==> config.mk <==
export PLATFORM = ihp-sg13g2
export DESIGN_NAME = command_stream_encoder
export DESIGN_NICKNAME = d
export VERILOG_FILES = /design/src/rtl/command_stream_encoder_pkg.sv /design/src/rtl/command_stream_encoder_skid.sv /design/src/rtl/command_stream_encoder.sv
export SDC_FILE = /design/constraint.sdc
export NUM_CORES = 1
export LEC_CHECK = 0
export ABC_AREA = 0
export BUFFER_PORTS_ARGS = -buffer_cell sg13g2_buf_4
export CAP_MARGIN = 30
export CORE_ASPECT_RATIO = 1.2
export CORE_MARGIN = 24
export CORE_UTILIZATION = 58
export DETAILED_ROUTE_END_ITERATION = 12
export MAX_ROUTING_LAYER = Metal4
export PLACE_DENSITY_LB_ADDON = 0.1
export SLEW_MARGIN = 10
export SYNTH_ARGS = -nofsm -noshare
export SYNTH_HDL_FRONTEND = slang
export SYNTH_SLANG_ARGS = --single-unit
export TNS_END_PERCENT = 5
==> constraint.sdc <==
create_clock -name aclk -period 2.2 [get_ports aclk]
set_clock_uncertainty 0.15 [all_clocks]
set_input_delay 0.44 -clock aclk [delete_from_list [all_inputs] [get_ports aclk]]
set_output_delay 0.44 -clock aclk [all_outputs]
set_load 0.03 [all_outputs]
==> src/rtl/command_stream_encoder_pkg.sv <==
// Shared rasterizer command definitions: opcode layout, texture size encodings,
// encoder state type and helpers for header packing and payload word counts.
package command_stream_encoder_pkg;

    localparam int OP_SIZE     = 4;
    localparam int OP_IMM_SIZE = 24;
    localparam int OP_POS      = 28;

    typedef enum logic [OP_SIZE-1:0] {
        NOP_STREAM      = 4'd0,
        TRIANGLE_STREAM = 4'd1,
        TEXTURE_STREAM  = 4'd2,
        RENDER_CONFIG   = 4'd3,
        FRAMEBUFFER     = 4'd4
    } op_e;

    localparam int TEXTURE_STREAM_SIZE_POS  = 0;
    localparam int TEXTURE_STREAM_SIZE_SIZE = 4;
    localparam int TEXTURE_STREAM_MODE_POS  = 4;

    localparam logic [TEXTURE_STREAM_SIZE_SIZE-1:0] TEX_SIZE_32  = 4'd1;
    localparam logic [TEXTURE_STREAM_SIZE_SIZE-1:0] TEX_SIZE_64  = 4'd2;
    localparam logic [TEXTURE_STREAM_SIZE_SIZE-1:0] TEX_SIZE_128 = 4'd3;
    localparam logic [TEXTURE_STREAM_SIZE_SIZE-1:0] TEX_SIZE_256 = 4'd4;

    typedef enum logic [2:0] {
        ST_IDLE    = 3'd0,
        ST_HEADER  = 3'd1,
        ST_PAYLOAD = 3'd2,
        ST_PAD     = 3'd3,
        ST_DRAIN   = 3'd4
    } enc_state_e;

    function automatic logic [31:0] build_header(input logic [OP_SIZE-1:0]     op,
                                                 input logic [OP_IMM_SIZE-1:0] imm);
        logic [31:0] hdr;
        hdr = 32'd0;
        hdr[OP_POS +: OP_SIZE] = op;
        hdr[OP_IMM_SIZE-1:0]   = imm;
        return hdr;
    endfunction

    // Texture sizes are in bytes (size*size*2) before division by the bus byte width.
    function automatic logic [31:0] payload_words(input logic [OP_SIZE-1:0]     op,
                                                  input logic [OP_IMM_SIZE-1:0] imm,
                                                  input int unsigned            bus_width);
        logic [31:0]                         words;
        logic [31:0]                         imm_ext;
        logic [TEXTURE_STREAM_SIZE_SIZE-1:0] size_code;
        logic [31:0]                         shift;
        shift     = (bus_width == 32'd16) ? 32'd1 : 32'd2;
        imm_ext   = {{(32-OP_IMM_SIZE){1'b0}}, imm};
        size_code = imm[TEXTURE_STREAM_SIZE_POS +: TEXTURE_STREAM_SIZE_SIZE];
        case (op)
            TRIANGLE_STREAM: words = imm_ext >> shift;
            TEXTURE_STREAM: begin
                case (size_code)
                    TEX_SIZE_32:  words = 32'd2048   >> shift;
                    TEX_SIZE_64:  words = 32'd8192   >> shift;
                    TEX_SIZE_128: words = 32'd32768  >> shift;
                    TEX_SIZE_256: words = 32'd131072 >> shift;
                    default:      words = 32'd0;
                endcase
            end
            RENDER_CONFIG:   words = 32'd1;
            default:         words = 32'd0;
        endcase
        return words;
    endfunction

endpackage

==> src/rtl/command_stream_encoder_skid.sv <==
// One-entry registered AXI-Stream stage; accepts a new word whenever empty or
// while the held word is being taken downstream.
module axis_skid_register #(
    parameter int DATA_WIDTH = 32
) (
    input  logic                  aclk,
    input  logic                  resetn,
    input  logic                  s_axis_tvalid,
    output logic                  s_axis_tready,
    input  logic                  s_axis_tlast,
    input  logic [DATA_WIDTH-1:0] s_axis_tdata,
    output logic                  m_axis_tvalid,
    input  logic                  m_axis_tready,
    output logic                  m_axis_tlast,
    output logic [DATA_WIDTH-1:0] m_axis_tdata
);

    logic                  valid_r;
    logic                  last_r;
    logic [DATA_WIDTH-1:0] data_r;

    assign s_axis_tready = !valid_r || m_axis_tready;
    assign m_axis_tvalid = valid_r;
    assign m_axis_tlast  = last_r;
    assign m_axis_tdata  = data_r;

    // Output holding register; contents only change when empty or being accepted.
    always_ff @(posedge aclk) begin
        if (!resetn) begin
            valid_r <= 1'b0;
            last_r  <= 1'b0;
            data_r  <= '0;
        end else if (s_axis_tready) begin
            valid_r <= s_axis_tvalid;
            if (s_axis_tvalid) begin
                last_r <= s_axis_tlast;
                data_r <= s_axis_tdata;
            end
        end
    end

endmodule

==> src/rtl/command_stream_encoder.sv <==
// Turns high-level requests into a header word plus an exactly sized payload,
// padding short payloads and dropping excess words.
module command_stream_encoder
    import command_stream_encoder_pkg::*;
#(
    parameter int CMD_STREAM_WIDTH = 32,
    parameter int COUNTER_WIDTH    = 17
) (
    input  logic                        aclk,
    input  logic                        resetn,
    input  logic                        s_req_valid,
    output logic                        s_req_ready,
    input  logic [OP_SIZE-1:0]          s_req_op,
    input  logic [OP_IMM_SIZE-1:0]      s_req_imm,
    input  logic                        s_payload_axis_tvalid,
    output logic                        s_payload_axis_tready,
    input  logic                        s_payload_axis_tlast,
    input  logic [CMD_STREAM_WIDTH-1:0] s_payload_axis_tdata,
    output logic                        m_cmd_axis_tvalid,
    input  logic                        m_cmd_axis_tready,
    output logic                        m_cmd_axis_tlast,
    output logic [CMD_STREAM_WIDTH-1:0] m_cmd_axis_tdata,
    output logic                        errPayloadShort,
    output logic                        errPayloadLong,
    input  logic                        errClear,
    output logic                        busy
);

    localparam logic [COUNTER_WIDTH-1:0] CNT_ZERO = '0;
    localparam logic [COUNTER_WIDTH-1:0] CNT_ONE  = COUNTER_WIDTH'(1);

    enc_state_e                  state_r, state_s;
    logic [COUNTER_WIDTH-1:0]    cnt_r, cnt_s;
    logic                        long_r, long_s;
    logic                        err_short_r, err_long_r;
    logic                        set_short_s, set_long_s;
    logic [COUNTER_WIDTH-1:0]    req_words_s;
    logic [CMD_STREAM_WIDTH-1:0] header_s;
    logic                        skid_valid_s, skid_ready_s, skid_last_s;
    logic [CMD_STREAM_WIDTH-1:0] skid_data_s;
    logic                        payload_ready_s;
    logic                        out_fire_s;

    assign req_words_s = COUNTER_WIDTH'(payload_words(s_req_op, s_req_imm, CMD_STREAM_WIDTH));
    assign header_s    = CMD_STREAM_WIDTH'(build_header(s_req_op, s_req_imm));
    assign out_fire_s  = m_cmd_axis_tvalid && m_cmd_axis_tready;

    assign s_req_ready           = (state_r == ST_IDLE);
    assign busy                  = (state_r != ST_IDLE);
    assign s_payload_axis_tready = payload_ready_s;
    assign errPayloadShort       = err_short_r;
    assign errPayloadLong        = err_long_r;

    axis_skid_register #(.DATA_WIDTH(CMD_STREAM_WIDTH)) u_out_reg (
        .aclk          (aclk),
        .resetn        (resetn),
        .s_axis_tvalid (skid_valid_s),
        .s_axis_tready (skid_ready_s),
        .s_axis_tlast  (skid_last_s),
        .s_axis_tdata  (skid_data_s),
        .m_axis_tvalid (m_cmd_axis_tvalid),
        .m_axis_tready (m_cmd_axis_tready),
        .m_axis_tlast  (m_cmd_axis_tlast),
        .m_axis_tdata  (m_cmd_axis_tdata)
    );

    // Next-state, word counter and output-stage push decisions.
    always_comb begin
        state_s         = state_r;
        cnt_s           = cnt_r;
        long_s          = long_r;
        skid_valid_s    = 1'b0;
        skid_last_s     = 1'b0;
        skid_data_s     = '0;
        payload_ready_s = 1'b0;
        set_short_s     = 1'b0;
        set_long_s      = 1'b0;
        case (state_r)
            ST_IDLE: begin
                if (s_req_valid) begin
                    skid_valid_s = 1'b1;
                    skid_data_s  = header_s;
                    skid_last_s  = (req_words_s == CNT_ZERO);
                    cnt_s        = req_words_s;
                    long_s       = 1'b0;
                    state_s      = ST_HEADER;
                end else begin
                    state_s = ST_IDLE;
                end
            end
            ST_HEADER: begin
                if (out_fire_s) begin
                    state_s = (cnt_r != CNT_ZERO) ? ST_PAYLOAD : ST_IDLE;
                end else begin
                    state_s = ST_HEADER;
                end
            end
            ST_PAYLOAD: begin
                if (cnt_r != CNT_ZERO) begin
                    payload_ready_s = skid_ready_s;
                    skid_valid_s    = s_payload_axis_tvalid && skid_ready_s;
                    skid_data_s     = s_payload_axis_tdata;
                    skid_last_s     = (cnt_r == CNT_ONE);
                    if (skid_valid_s) begin
                        cnt_s = cnt_r - CNT_ONE;
                        if (cnt_r == CNT_ONE) begin
                            set_long_s = !s_payload_axis_tlast;
                            long_s     = !s_payload_axis_tlast;
                        end else if (s_payload_axis_tlast) begin
                            set_short_s = 1'b1;
                            state_s     = ST_PAD;
                        end else begin
                            state_s = ST_PAYLOAD;
                        end
                    end else begin
                        state_s = ST_PAYLOAD;
                    end
                end else if (out_fire_s) begin
                    // Counter exhausted: leave once the final word is taken downstream.
                    state_s = long_r ? ST_DRAIN : ST_IDLE;
                end else begin
                    state_s = ST_PAYLOAD;
                end
            end
            ST_PAD: begin
                if (cnt_r != CNT_ZERO) begin
                    skid_valid_s = skid_ready_s;
                    skid_last_s  = (cnt_r == CNT_ONE);
                    if (skid_valid_s) begin
                        cnt_s = cnt_r - CNT_ONE;
                    end else begin
                        cnt_s = cnt_r;
                    end
                end else if (out_fire_s) begin
                    state_s = ST_IDLE;
                end else begin
                    state_s = ST_PAD;
                end
            end
            ST_DRAIN: begin
                payload_ready_s = 1'b1;
                if (s_payload_axis_tvalid && s_payload_axis_tlast) begin
                    state_s = ST_IDLE;
                end else begin
                    state_s = ST_DRAIN;
                end
            end
            default: begin
                state_s = ST_IDLE;
            end
        endcase
    end

    // State, counter and sticky error registers; a set beats a same-cycle clear.
    always_ff @(posedge aclk) begin
        if (!resetn) begin
            state_r     <= ST_IDLE;
            cnt_r       <= CNT_ZERO;
            long_r      <= 1'b0;
            err_short_r <= 1'b0;
            err_long_r  <= 1'b0;
        end else begin
            state_r     <= state_s;
            cnt_r       <= cnt_s;
            long_r      <= long_s;
            err_short_r <= set_short_s || (err_short_r && !errClear);
            err_long_r  <= set_long_s  || (err_long_r  && !errClear);
        end
    end

endmodule

==> reports/summary.txt, run 1 <==
Main synth FF type = dfrbpq_1
Pins Over Slew Limit = 0
First-pass GRT wire length = 26.7 mm
Post-CTS setup buffers = 1
Critical Path End = s_payload_axis_tready
Global-route usage over all layers = 14.9%
WP buf/inv = 1
Global route total overflow = 0
DRC viols = 0
Fmax = 0.481 GHz
Final wirelength = 17.3 mm
Tap Cells = 0
Fin cells = 602
Dpl hpwl = 13.9 mm
DRT iter0 DRCs = 383
CTS sink cnt = 57
Ant. Diodes = 0
Cts-stage hold buffer count = 0
Worst Setup Start Kind = register
Share of layout cells above drive strength 1 = 21.4%
DRT antenna net count = 0
Total CTS buffers = 17
Critical path depth in cells = 6
Placed Area = 0.00811 mm^2
Initial antenna violation count = 0
CP arrival = 1.49 ns
Worst path top cell family by delay = simple AND/OR/NAND/NOR gates
Synth Cell Area = 0.00610 mm^2
Max_cap viols = 0
Setup violations, final = 0
Fin crit period = 2.08 ns
Post-Synthesis Cells = 405
Worst skew pair latency = 0.34 ns
Most frequent cells in the layout = 106 x buf_4, 58 x a21oi_1, 57 x dfrbpq_1, 57 x tiehi, 49 x o21ai_1
Power per cell area = 339 mW/mm^2
Setup crit end kind = output port
CTS resizes = 0
Layout area overhead = 40.2%
Clock transition at path regs = 0.03 ns
Number of global-route vias before repair = 3888
Setup TNS = 0 ns
Worst hold path type = primary input to register
RSZ-0062 raised after global routing = no
Slowest library cell on the worst path = or4_1
Fill cells = 421
Vias = 3993
CTS tree = done
Max-fanout violation count = 1
Die Area = 0.0227 mm^2
Root buffer cell = buf_4
H-tree Lvls = 4
Crit share post-route = 94.4%
Drt first pass iters = 5
Critical Path RT = 1.61 ns
Crit Reg-Reg Endpoint = u_out_reg.m_axis_tdata[18]
Design Area, Final = 0.00855 mm^2
Die span in x = 142 um
CTS Buffer Depth = 2
R2r startpoint = cnt_r[4]
Critical path startpoint = cnt_r[4]
Violated checks = fanout limit
Crit Path Max Fanout = 6
Warnings from Yosys = 1
Seq/Total Area, Yosys = 45.8%
# IOs = 106
Largest net degree at the start of global routing = 17
CP peak stage delay = 0.30 ns
Worst Max-Slew Pin Slew = 0.432 ns
Port Buffers = 105
Core region area = 0.0103 mm^2
Unique cell type count in the Yosys netlist = 28
Reg2reg setup slack = 0.25 ns
Final Wtd Congestion = 0.691
Critical path class = register to output port
Leakage = 0.170 uW
Crit-path cells = or4_1 -> nor4_2 -> nand2_1 -> a22oi_1 -> nor2_1 -> buf_4
Final nets = 664
Synthesized flop and latch total = 57
Final core utilization = 83.3%
Die Y = 160 um
Wire length per cell = 28.7 um
Worst Reg-to-Reg Cells = 7
Hold Slack = 0.136 ns
Row count = 29
Initial Utilization = 59.4%
Status = complete, but fails checks
Placed cell count = 577
Commonest non-fill, non-tap cell in the layout = buf_4
VDD IR max = 0.00456 V
Hold Violations, Final = 0
Syn_area_per_cell = 15.1 um^2
Vias/cell = 6.63
Slew headroom = 82.8%
-- per-layer routing --
metal   wire length, um  up-vias  track usage (%)  part of all wire (%)
Metal3             6960      246             15.0                    40
Metal1                -     1886                -                     -
Metal5                0        -                -                     0
Metal2             8910     1861             29.1                    52
Metal4             1390        0            0.504                   8.0
-- stage by stage --
stage               worst slack, ns  power, uW
finish                        0.123       2900
global route                 0.0302       3010
CTS                           0.139       2900
detailed placement            0.194       2030
global placement              0.292       2010
floorplan                     0.610       1790
-- flip-flops by register name, summed over array words and instances (netlist names) --
register                 flops
u_out_reg.m_axis_tdata      32
u_out_reg.m_axis_tlast       1
long_r                       1
errPayloadShort              1
errPayloadLong               1
cnt_r                       17
state_r                      3
u_out_reg.m_axis_tvalid      1
-- worst reg2reg max path: stages, from the launching register on --
cell and delay, ns:
dfrbpq_1 0.23, or4_1 0.30, nor4_2 0.20, buf_1 0.20, a21oi_1 0.29, buf_1 0.21, a22oi_1 0.13, a21oi_1 0.10
-- cell usage after synthesis, types with 3 or more instances --
library cell | count | area (um^2)
a21o_1 | 13 | 165
a21oi_1 | 58 | 526
nor3_1 | 11 | 99.8
and2_1 | 9 | 81.6
buf_1 | 25 | 181
or4_1 | 6 | 87.1
o21ai_1 | 49 | 445
nand2_1 | 22 | 160
nor4_2 | 3 | 65.3
nor2b_1 | 9 | 81.6
inv_1 | 10 | 54.4
nor2_1 | 18 | 131
nor4_1 | 9 | 98.0
buf_2 | 5 | 45.4
nand2b_1 | 15 | 136
nand4_1 | 12 | 131
a22oi_1 | 41 | 445
and4_1 | 3 | 43.5
or2_1 | 5 | 45.4
a221oi_1 | 6 | 87.1
nand3_1 | 11 | 99.8
dfrbpq_1 | 57 | 2790
-- cells by family after synthesis --
kind of cell	count (synthesis)	synth area share (%)
flip-flops	57	45.8
buffers and inverters	41	4.85
other	1	0.119
AND/OR/NAND/NOR	139	21.9
AO/OA/AOI/OAI	167	27.4
-- how the worst min path moves through the flow --
stage | start | endpoint | slack (ns) | cells after the start
global route | s_payload_axis_tdata[25] | u_out_reg.m_axis_tdata[25] | 0.10 | 3
detailed placement | errPayloadLong | errPayloadLong | 0.15 | 2
finish | s_payload_axis_tdata[25] | u_out_reg.m_axis_tdata[25] | 0.14 | 3
CTS | s_payload_axis_tdata[24] | u_out_reg.m_axis_tdata[24] | 0.12 | 3
global placement | u_out_reg.m_axis_tdata[26] | u_out_reg.m_axis_tdata[26] | 0.14 | 2
floorplan | long_r | state_r[2] | 0.13 | 2
-- power breakdown --
part / internal, uW / switching [uW]
sequential: 1500 / 37.2
combinational: 209 / 284
clock: 557 / 314
-- layout make-up --
type / instances / area (um^2) / area share, %
Timing Repair Buffer: 148 / 1860 / 21.7
Clock buffer: 17 / 392 / 4.58
Clock inverter: 7 / 38.1 / 0.446
Tie cell: 57 / 414 / 4.84
Inverter: 10 / 54.4 / 0.637
Multi-Input combinational cell: 306 / 3000 / 35.1
Sequential cell: 57 / 2790 / 32.7
(Power assumes the default switching activity.)
==> run 2: changes to the inputs <==
Settings changed: CELL_PAD_IN_SITES_DETAIL_PLACEMENT set to 1, CELL_PAD_IN_SITES_GLOBAL_PLACEMENT set to 2, CORE_UTILIZATION 58 to 36, HOLD_SLACK_MARGIN set to 0.06.
==> run 2 against run 1 <==
  * The run still ends with fanout limit unresolved
  * Register-to-register slack about the same
  * Fmax is 1.3% higher
  * Non-clock buffer count grew 11
  * Wire length rose by 11%
  * Utilization down 29 points
  * Die area up 40%
  * Sequential share of layout area fell by 1.6 points
  * Critical path type unchanged
==> reports/summary.txt, run 2 (synthesis results as in run 1) <==
Status = complete, but fails checks
Violated checks = fanout limit
Crit share post-route = 93.2% (-1.2 points)
Pins Over Slew Limit = 0 (unchanged)
Largest net degree at the start of global routing = 17 (unchanged)
Final nets = 675 (+1.7%)
CTS Buffer Depth = 2 (unchanged)
Fin worst setup slack = 0.150 ns (+0.0269 ns)
Most frequent cells in the layout = 106 x buf_4, 58 x a21oi_1, 57 x dfrbpq_1, 57 x tiehi, 51 x buf_1
WP buf/inv = 1 (unchanged)
Max reg flops = 32 (unchanged)
Die Y = 191 um (+19%)
DRC viols = 0 (unchanged)
Final Wtd Congestion = 0.679 (-1.8%)
CP arrival = 1.46 ns (-0.03 ns)
Power per cell area = 394 mW/mm^2 (+16%)
CTS tree = done
Crit-path cells = or4_1 -> nor4_2 -> nand2_1 -> a22oi_1 -> nor2_1 -> buf_4
DRT antenna net count = 0 (unchanged)
RSZ-0062 raised after global routing = no
Setup crit end kind = output port
CTS resizes = 0 (unchanged)
Wire length per cell = 31.2 um (+8.9%)
Hold Violations, Final = 0 (unchanged)
First-pass GRT wire length = 28.9 mm (+8.2%)
CTS sink cnt = 57 (unchanged)
H-tree Lvls = 4 (unchanged)
Slew headroom = 84.8% (+2.0 points)
Layout area overhead = 47.5%
Leakage = 0.488 uW (+190%)
Slowest library cell on the worst path = or4_1
Global-route usage over all layers = 11.4% (-3.5 points)
Worst Max-Slew Pin Slew = 0.381 ns (-0.0504 ns)
DRT iter0 DRCs = 204 (-47%)
Die span in x = 167 um (+18%)
Share of layout cells above drive strength 1 = 21.0% (-0.38 points)
Dpl hpwl = 15.7 mm (+13%)
Tap Cells = 0 (unchanged)
Setup TNS = 0 ns (unchanged)
Setup violations, final = 0 (unchanged)
Drt first pass iters = 4 (-1)
Worst hold path type = register to register
Number of global-route vias before repair = 3954 (+1.7%)
Fin crit period = 2.05 ns (-0.0269 ns)
Core region area = 0.0166 mm^2 (+62%)
Critical Path RT = 1.61 ns (about the same)
Clock transition at path regs = 0.03 ns (about the same)
Die Area = 0.0318 mm^2 (+40%)
Fmax = 0.488 GHz (+1.3%)
Hold Slack = 0.155 ns (+0.0186 ns)
Initial antenna violation count = 0 (unchanged)
Critical path class = register to output port
Total CTS buffers = 17 (unchanged)
Crit Path Max Fanout = 6 (unchanged)
CP peak stage delay = 0.29 ns (about the same)
Worst slack, placed = 0.145 ns (-0.0490 ns)
Row count = 37 (+28%)
Max_cap viols = 0 (unchanged)
Final core utilization = 54.2% (-29 points)
# IOs = 106 (unchanged)
Ant. Diodes = 0 (unchanged)
Worst skew pair latency = 0.29 ns (-0.05 ns)
Vias = 3764 (-5.7%)
Vias/cell = 6.14 (-7.4%)
Port Buffers = 105 (unchanged)
Root buffer cell = buf_8
Initial Utilization = 36.8% (-23 points)
Global route total overflow = 0 (unchanged)
VDD IR max = 0.0125 V (+170%)
Max-fanout violation count = 1 (unchanged)
Worst Setup Start Kind = register
Commonest non-fill, non-tap cell in the layout = buf_4
Worst path top cell family by delay = simple AND/OR/NAND/NOR gates
Final wirelength = 19.1 mm (+11%)
## run 2: changes by cell type in the layout (fill, tap and decap cells not counted), sizes merged
cell	change
buf	+11
## run 2: cell type report
class / count / area [um^2]
Sequential cell: 57 / 2790
Fill cell: 1109 / 7590
Tie cell: 57 / 414
Timing Repair Buffer: 159 / 1940
Inverter: 10 / 54.4
Multi-Input combinational cell: 306 / 3000
Clock buffer: 17 / 749
Clock inverter: 7 / 38.1
## run 2: final timing paths
path	cells after the start	from	end	slack (ns)
hold / removal	2	errPayloadLong	errPayloadLong	0.15
setup reg to reg	10	cnt_r[4]	u_out_reg.m_axis_tdata[30]	0.25
hold reg to reg	2	errPayloadLong	errPayloadLong	0.15
setup / recovery	6	cnt_r[4]	s_payload_axis_tready	0.15
## run 2: stage by stage
step	cells	cell area (um^2)	power (uW)
after CTS	608	8960	3560
after detailed placement	584	8170	2040
after global placement	584	8170	2030
after global routing	613	8990	3670
final	613	8990	3540
after floorplan	461	6500	1790
## run 2: what timing repair did
item / 4_1_cts / 5_1_grt
endpoints found under the setup margin: 0 / 1
setup buffers: 0 / 5
hold buffers: 0 / 0
## run 2: worst min-delay path, stage by stage, from the launching register on
cell and delay (ns):
dfrbpq_1 0.18, nand2_1 0.04, a21oi_1 0.05
## run 2: where the power goes
part / internal, uW / switching (uW)
registers: 1500 / 36.5
clock network: 1090 / 404
logic: 216 / 290
## run 2: metal layers
layer	vias up	GRT usage [%]	wire length (um)
Metal1	1916	-	-
Metal2	1751	22.1	10400
Metal3	97	11.9	7920
Metal4	0	0	769
Metal5	-	-	0
==> run 3: changes to the inputs <==
Settings changed: CORE_UTILIZATION 36 to 37, SYNTH_HIERARCHICAL set to 1.
==> run 3 against run 2 <==
  * Area after synthesis is 11% higher
  * Combinational power shrank 24%
  * Fmax decreased by 0.37%
  * Critical path depth stayed put
  * The run still ends with fanout limit unresolved
==> reports/summary.txt, run 3 <==
Status = complete, but fails checks
Violated checks = fanout limit
Sequential Power Share = 43.6% (+0.3 points)
Core region area = 0.0177 mm^2 (+6.4%)
CTS Buffer Depth = 2 (unchanged)
# IOs = 106 (unchanged)
Row count = 38 (+2.7%)
Fmax = 0.486 GHz (-0.37%)
Metal3 Wirelength = 8.08 mm (+2.0%)
Top-count cell post-synth = dfrbpq_1
Dpl hpwl = 16.1 mm (+2.3%)
Post-CTS setup buffers = 0 (unchanged)
Worst Max-Slew Pin Slew = 0.370 ns (-0.0116 ns)
Seq. cell area = 0.00279 mm^2 (unchanged)
Number of global-route vias before repair = 4314 (+9.1%)
Layout area overhead = 38.8%
Clk network pwr share = 44.9% (+2.6 points)
CP arrival = 1.47 ns (about the same)
Max-fanout violation count = 1 (unchanged)
Max reg flops = 32 (unchanged)
Pins Over Slew Limit = 0 (unchanged)
Final nets = 724 (+7.3%)
Crit Path Max Fanout = 7 (+1)
Metal4 wire len = 568 um (-26%)
Setup violations, final = 0 (unchanged)
Fin worst setup slack = 0.142 ns (-0.00764 ns)
CTS tree = done
Largest net degree at the start of global routing = 17 (unchanged)
Clock transition at path regs = 0.03 ns (about the same)
Synthesized flop and latch total = 57 (unchanged)
Vias/cell = 5.96 (-2.9%)
Top Metal Used = Metal4
Worst hold path type = register to register
Fill cells = 1246 (+12%)
Most frequent cells in the layout = 105 x buf_4, 57 x dfrbpq_1, 57 x tiehi
Setup crit end kind = output port
Syn_area_per_cell = 14.6 um^2 (-2.7%)
Crit share post-route = 93.5% (+0.35 points)
Post-Synthesis Cells = 461 (+14%)
Power per cell area = 359 mW/mm^2 (-8.9%)
Die span in x = 171 um (+2.7%)
Fin crit period = 2.06 ns (+0.00764 ns)
RSZ-0062 raised after global routing = no
Cts-stage hold buffer count = 0 (unchanged)
Synth Cell Area = 0.00675 mm^2 (+11%)
Ant. Diodes = 0 (unchanged)
Metal2 wire length = 10.9 mm (+4.7%)
Switching power total = 659 uW (-9.8%)
Tap Cells = 0 (unchanged)
Commonest non-fill, non-tap cell in the layout = buf_4
Critical Path RT = 1.61 ns (about the same)
Synth area leaders = dfrbpq_1 41%, o21ai_1 7.3%, nand4_1 6.9%
Combinational power share = 11.4% (-2.9 points)
Cell type with the largest total area after synthesis = dfrbpq_1
Final Wtd Congestion = 0.627 (-7.7%)
Root buffer cell = buf_8
Worst Setup Start Kind = register
DRT antenna net count = 0 (unchanged)
Critical path class = register to output port
Total CTS buffers = 17 (unchanged)
Drt first pass iters = 4 (unchanged)
CTS sink cnt = 57 (unchanged)
Worst skew pair latency = 0.29 ns (about the same)
Global-route usage over all layers = 11.1% (-0.31 points)
Die Area = 0.0336 mm^2 (+5.6%)
Area of the multi-input gates = 0.00322 mm^2 (+7.1%)
Synth top area share = 41.4% (-4.4 points)
DRT iter0 DRCs = 220 (+7.8%)
Wire length per cell = 29.6 um (-5.3%)
Seq/Total Area, Yosys = 41.4% (-4.4 points)
Worst slack, placed = 0.226 ns (+0.0815 ns)
Hold Violations, Final = 0 (unchanged)
Max_cap viols = 0 (unchanged)
Post-synth top cells = 57 x dfrbpq_1, 54 x o21ai_1, 52 x nand2_1
Setup TNS = 0 ns (unchanged)
Power Internal = 2700 uW (-3.8%)
H-tree Lvls = 4 (unchanged)
First-pass GRT wire length = 30.0 mm (+3.8%)
Main synth FF type = dfrbpq_1
Vias = 3947 (+4.9%)
Leakage = 0.515 uW (+5.6%)
Share of layout cells above drive strength 1 = 20.8% (-0.20 points)
DRC viols = 0 (unchanged)
Initial Utilization = 38.3% (+1.5 points)
Sw Ratio = 19.6% (-1.0 points)
Warnings from Yosys = 4 (+3)
Global route total overflow = 0 (unchanged)
Die Y = 196 um (+2.8%)
VDD IR max = 0.00550 V (-56%)
Slew headroom = 85.3% (+0.46 points)
Final wirelength = 19.6 mm (+2.3%)
Initial antenna violation count = 0 (unchanged)
Unique cell type count in the Yosys netlist = 34 (+21%)
Port Buffers = 105 (unchanged)
## run 3: cell count changes after synthesis, sizes merged, moves of 6 or more
cell / before / now
nand2: 22 / 52
a22oi: 41 / 33
a21oi: 58 / 22
nand4: 12 / 43
and2: 9 / 15
buf: 31 / 39
inv: 10 / 41
## run 3: critical path: stages, from the launching register on
cell and delay [ns]:
dfrbpq_1 0.24, or4_1 0.31, nor2_1 0.20, and2_1 0.17
nand2b_1 0.09, a21oi_1 0.07, buf_4 0.11
## run 3: layout make-up
cell class	instances	area share (%)
Clock buffer	17	8.00
Clock inverter	7	0.407
Inverter	41	2.38
Multi-Input combinational cell	322	34.3
Sequential cell	57	29.8
Tie cell	57	4.41
Timing Repair Buffer	161	20.7
## run 3: final timing paths
kind	startpoint	to	slack [ns]	cells past startpoint
min	u_out_reg/m_axis_tdata[21]	u_out_reg/m_axis_tdata[21]	0.14	2
min reg2reg	u_out_reg/m_axis_tdata[21]	u_out_reg/m_axis_tdata[21]	0.14	2
max	cnt_r[2]	s_payload_axis_tready	0.14	6
max reg2reg	cnt_r[12]	cnt_r[5]	0.27	8
## run 3: power groups by stage
stage,registers [uW],clock network [uW],logic [uW]
2_1_floorplan,1490,0,218
3_3_place_gp,1480,0,375
3_5_place_dp,1480,0,381
4_1_cts,1470,1530,383
5_1_grt,1470,1590,422
6_report,1470,1510,384
## run 3: timing repair
action / CTS / global route
endpoints found under the setup margin: 0 / 1
endpoints found under the hold margin: 0 / 0
resized for setup: 0 / 1
## run 3: stage by stage
stage	cells	utilization, %	power (uW)	hold slack, ns	cell area (um^2)
finish	662	53.1	3360	0.142	9370
global route	662	53.1	3480	0.159	9370
CTS	662	53.1	3390	0.149	9360
detailed placement	638	48.6	1860	0.141	8580
global placement	638	48.6	1850	0.136	8580
floorplan	516	-	1710	0.130	7150
## run 3: metal layers
metal	up-vias	global-route usage, %
Metal1	2042	-
Metal2	1843	21.0
Metal3	62	11.9
Metal4	0	0.0786
Metal5	-	-
## run 3: logic make-up after synthesis
kind of cell    after synthesis  share of synthesized area, %
compound gates              127                          19.4
flops                        57                          41.4
xor+xnor                      1                         0.215
mux                           1                         0.269
other cells                   2                         0.215
simple gates                193                          27.6
buf+inv                      80                          10.9
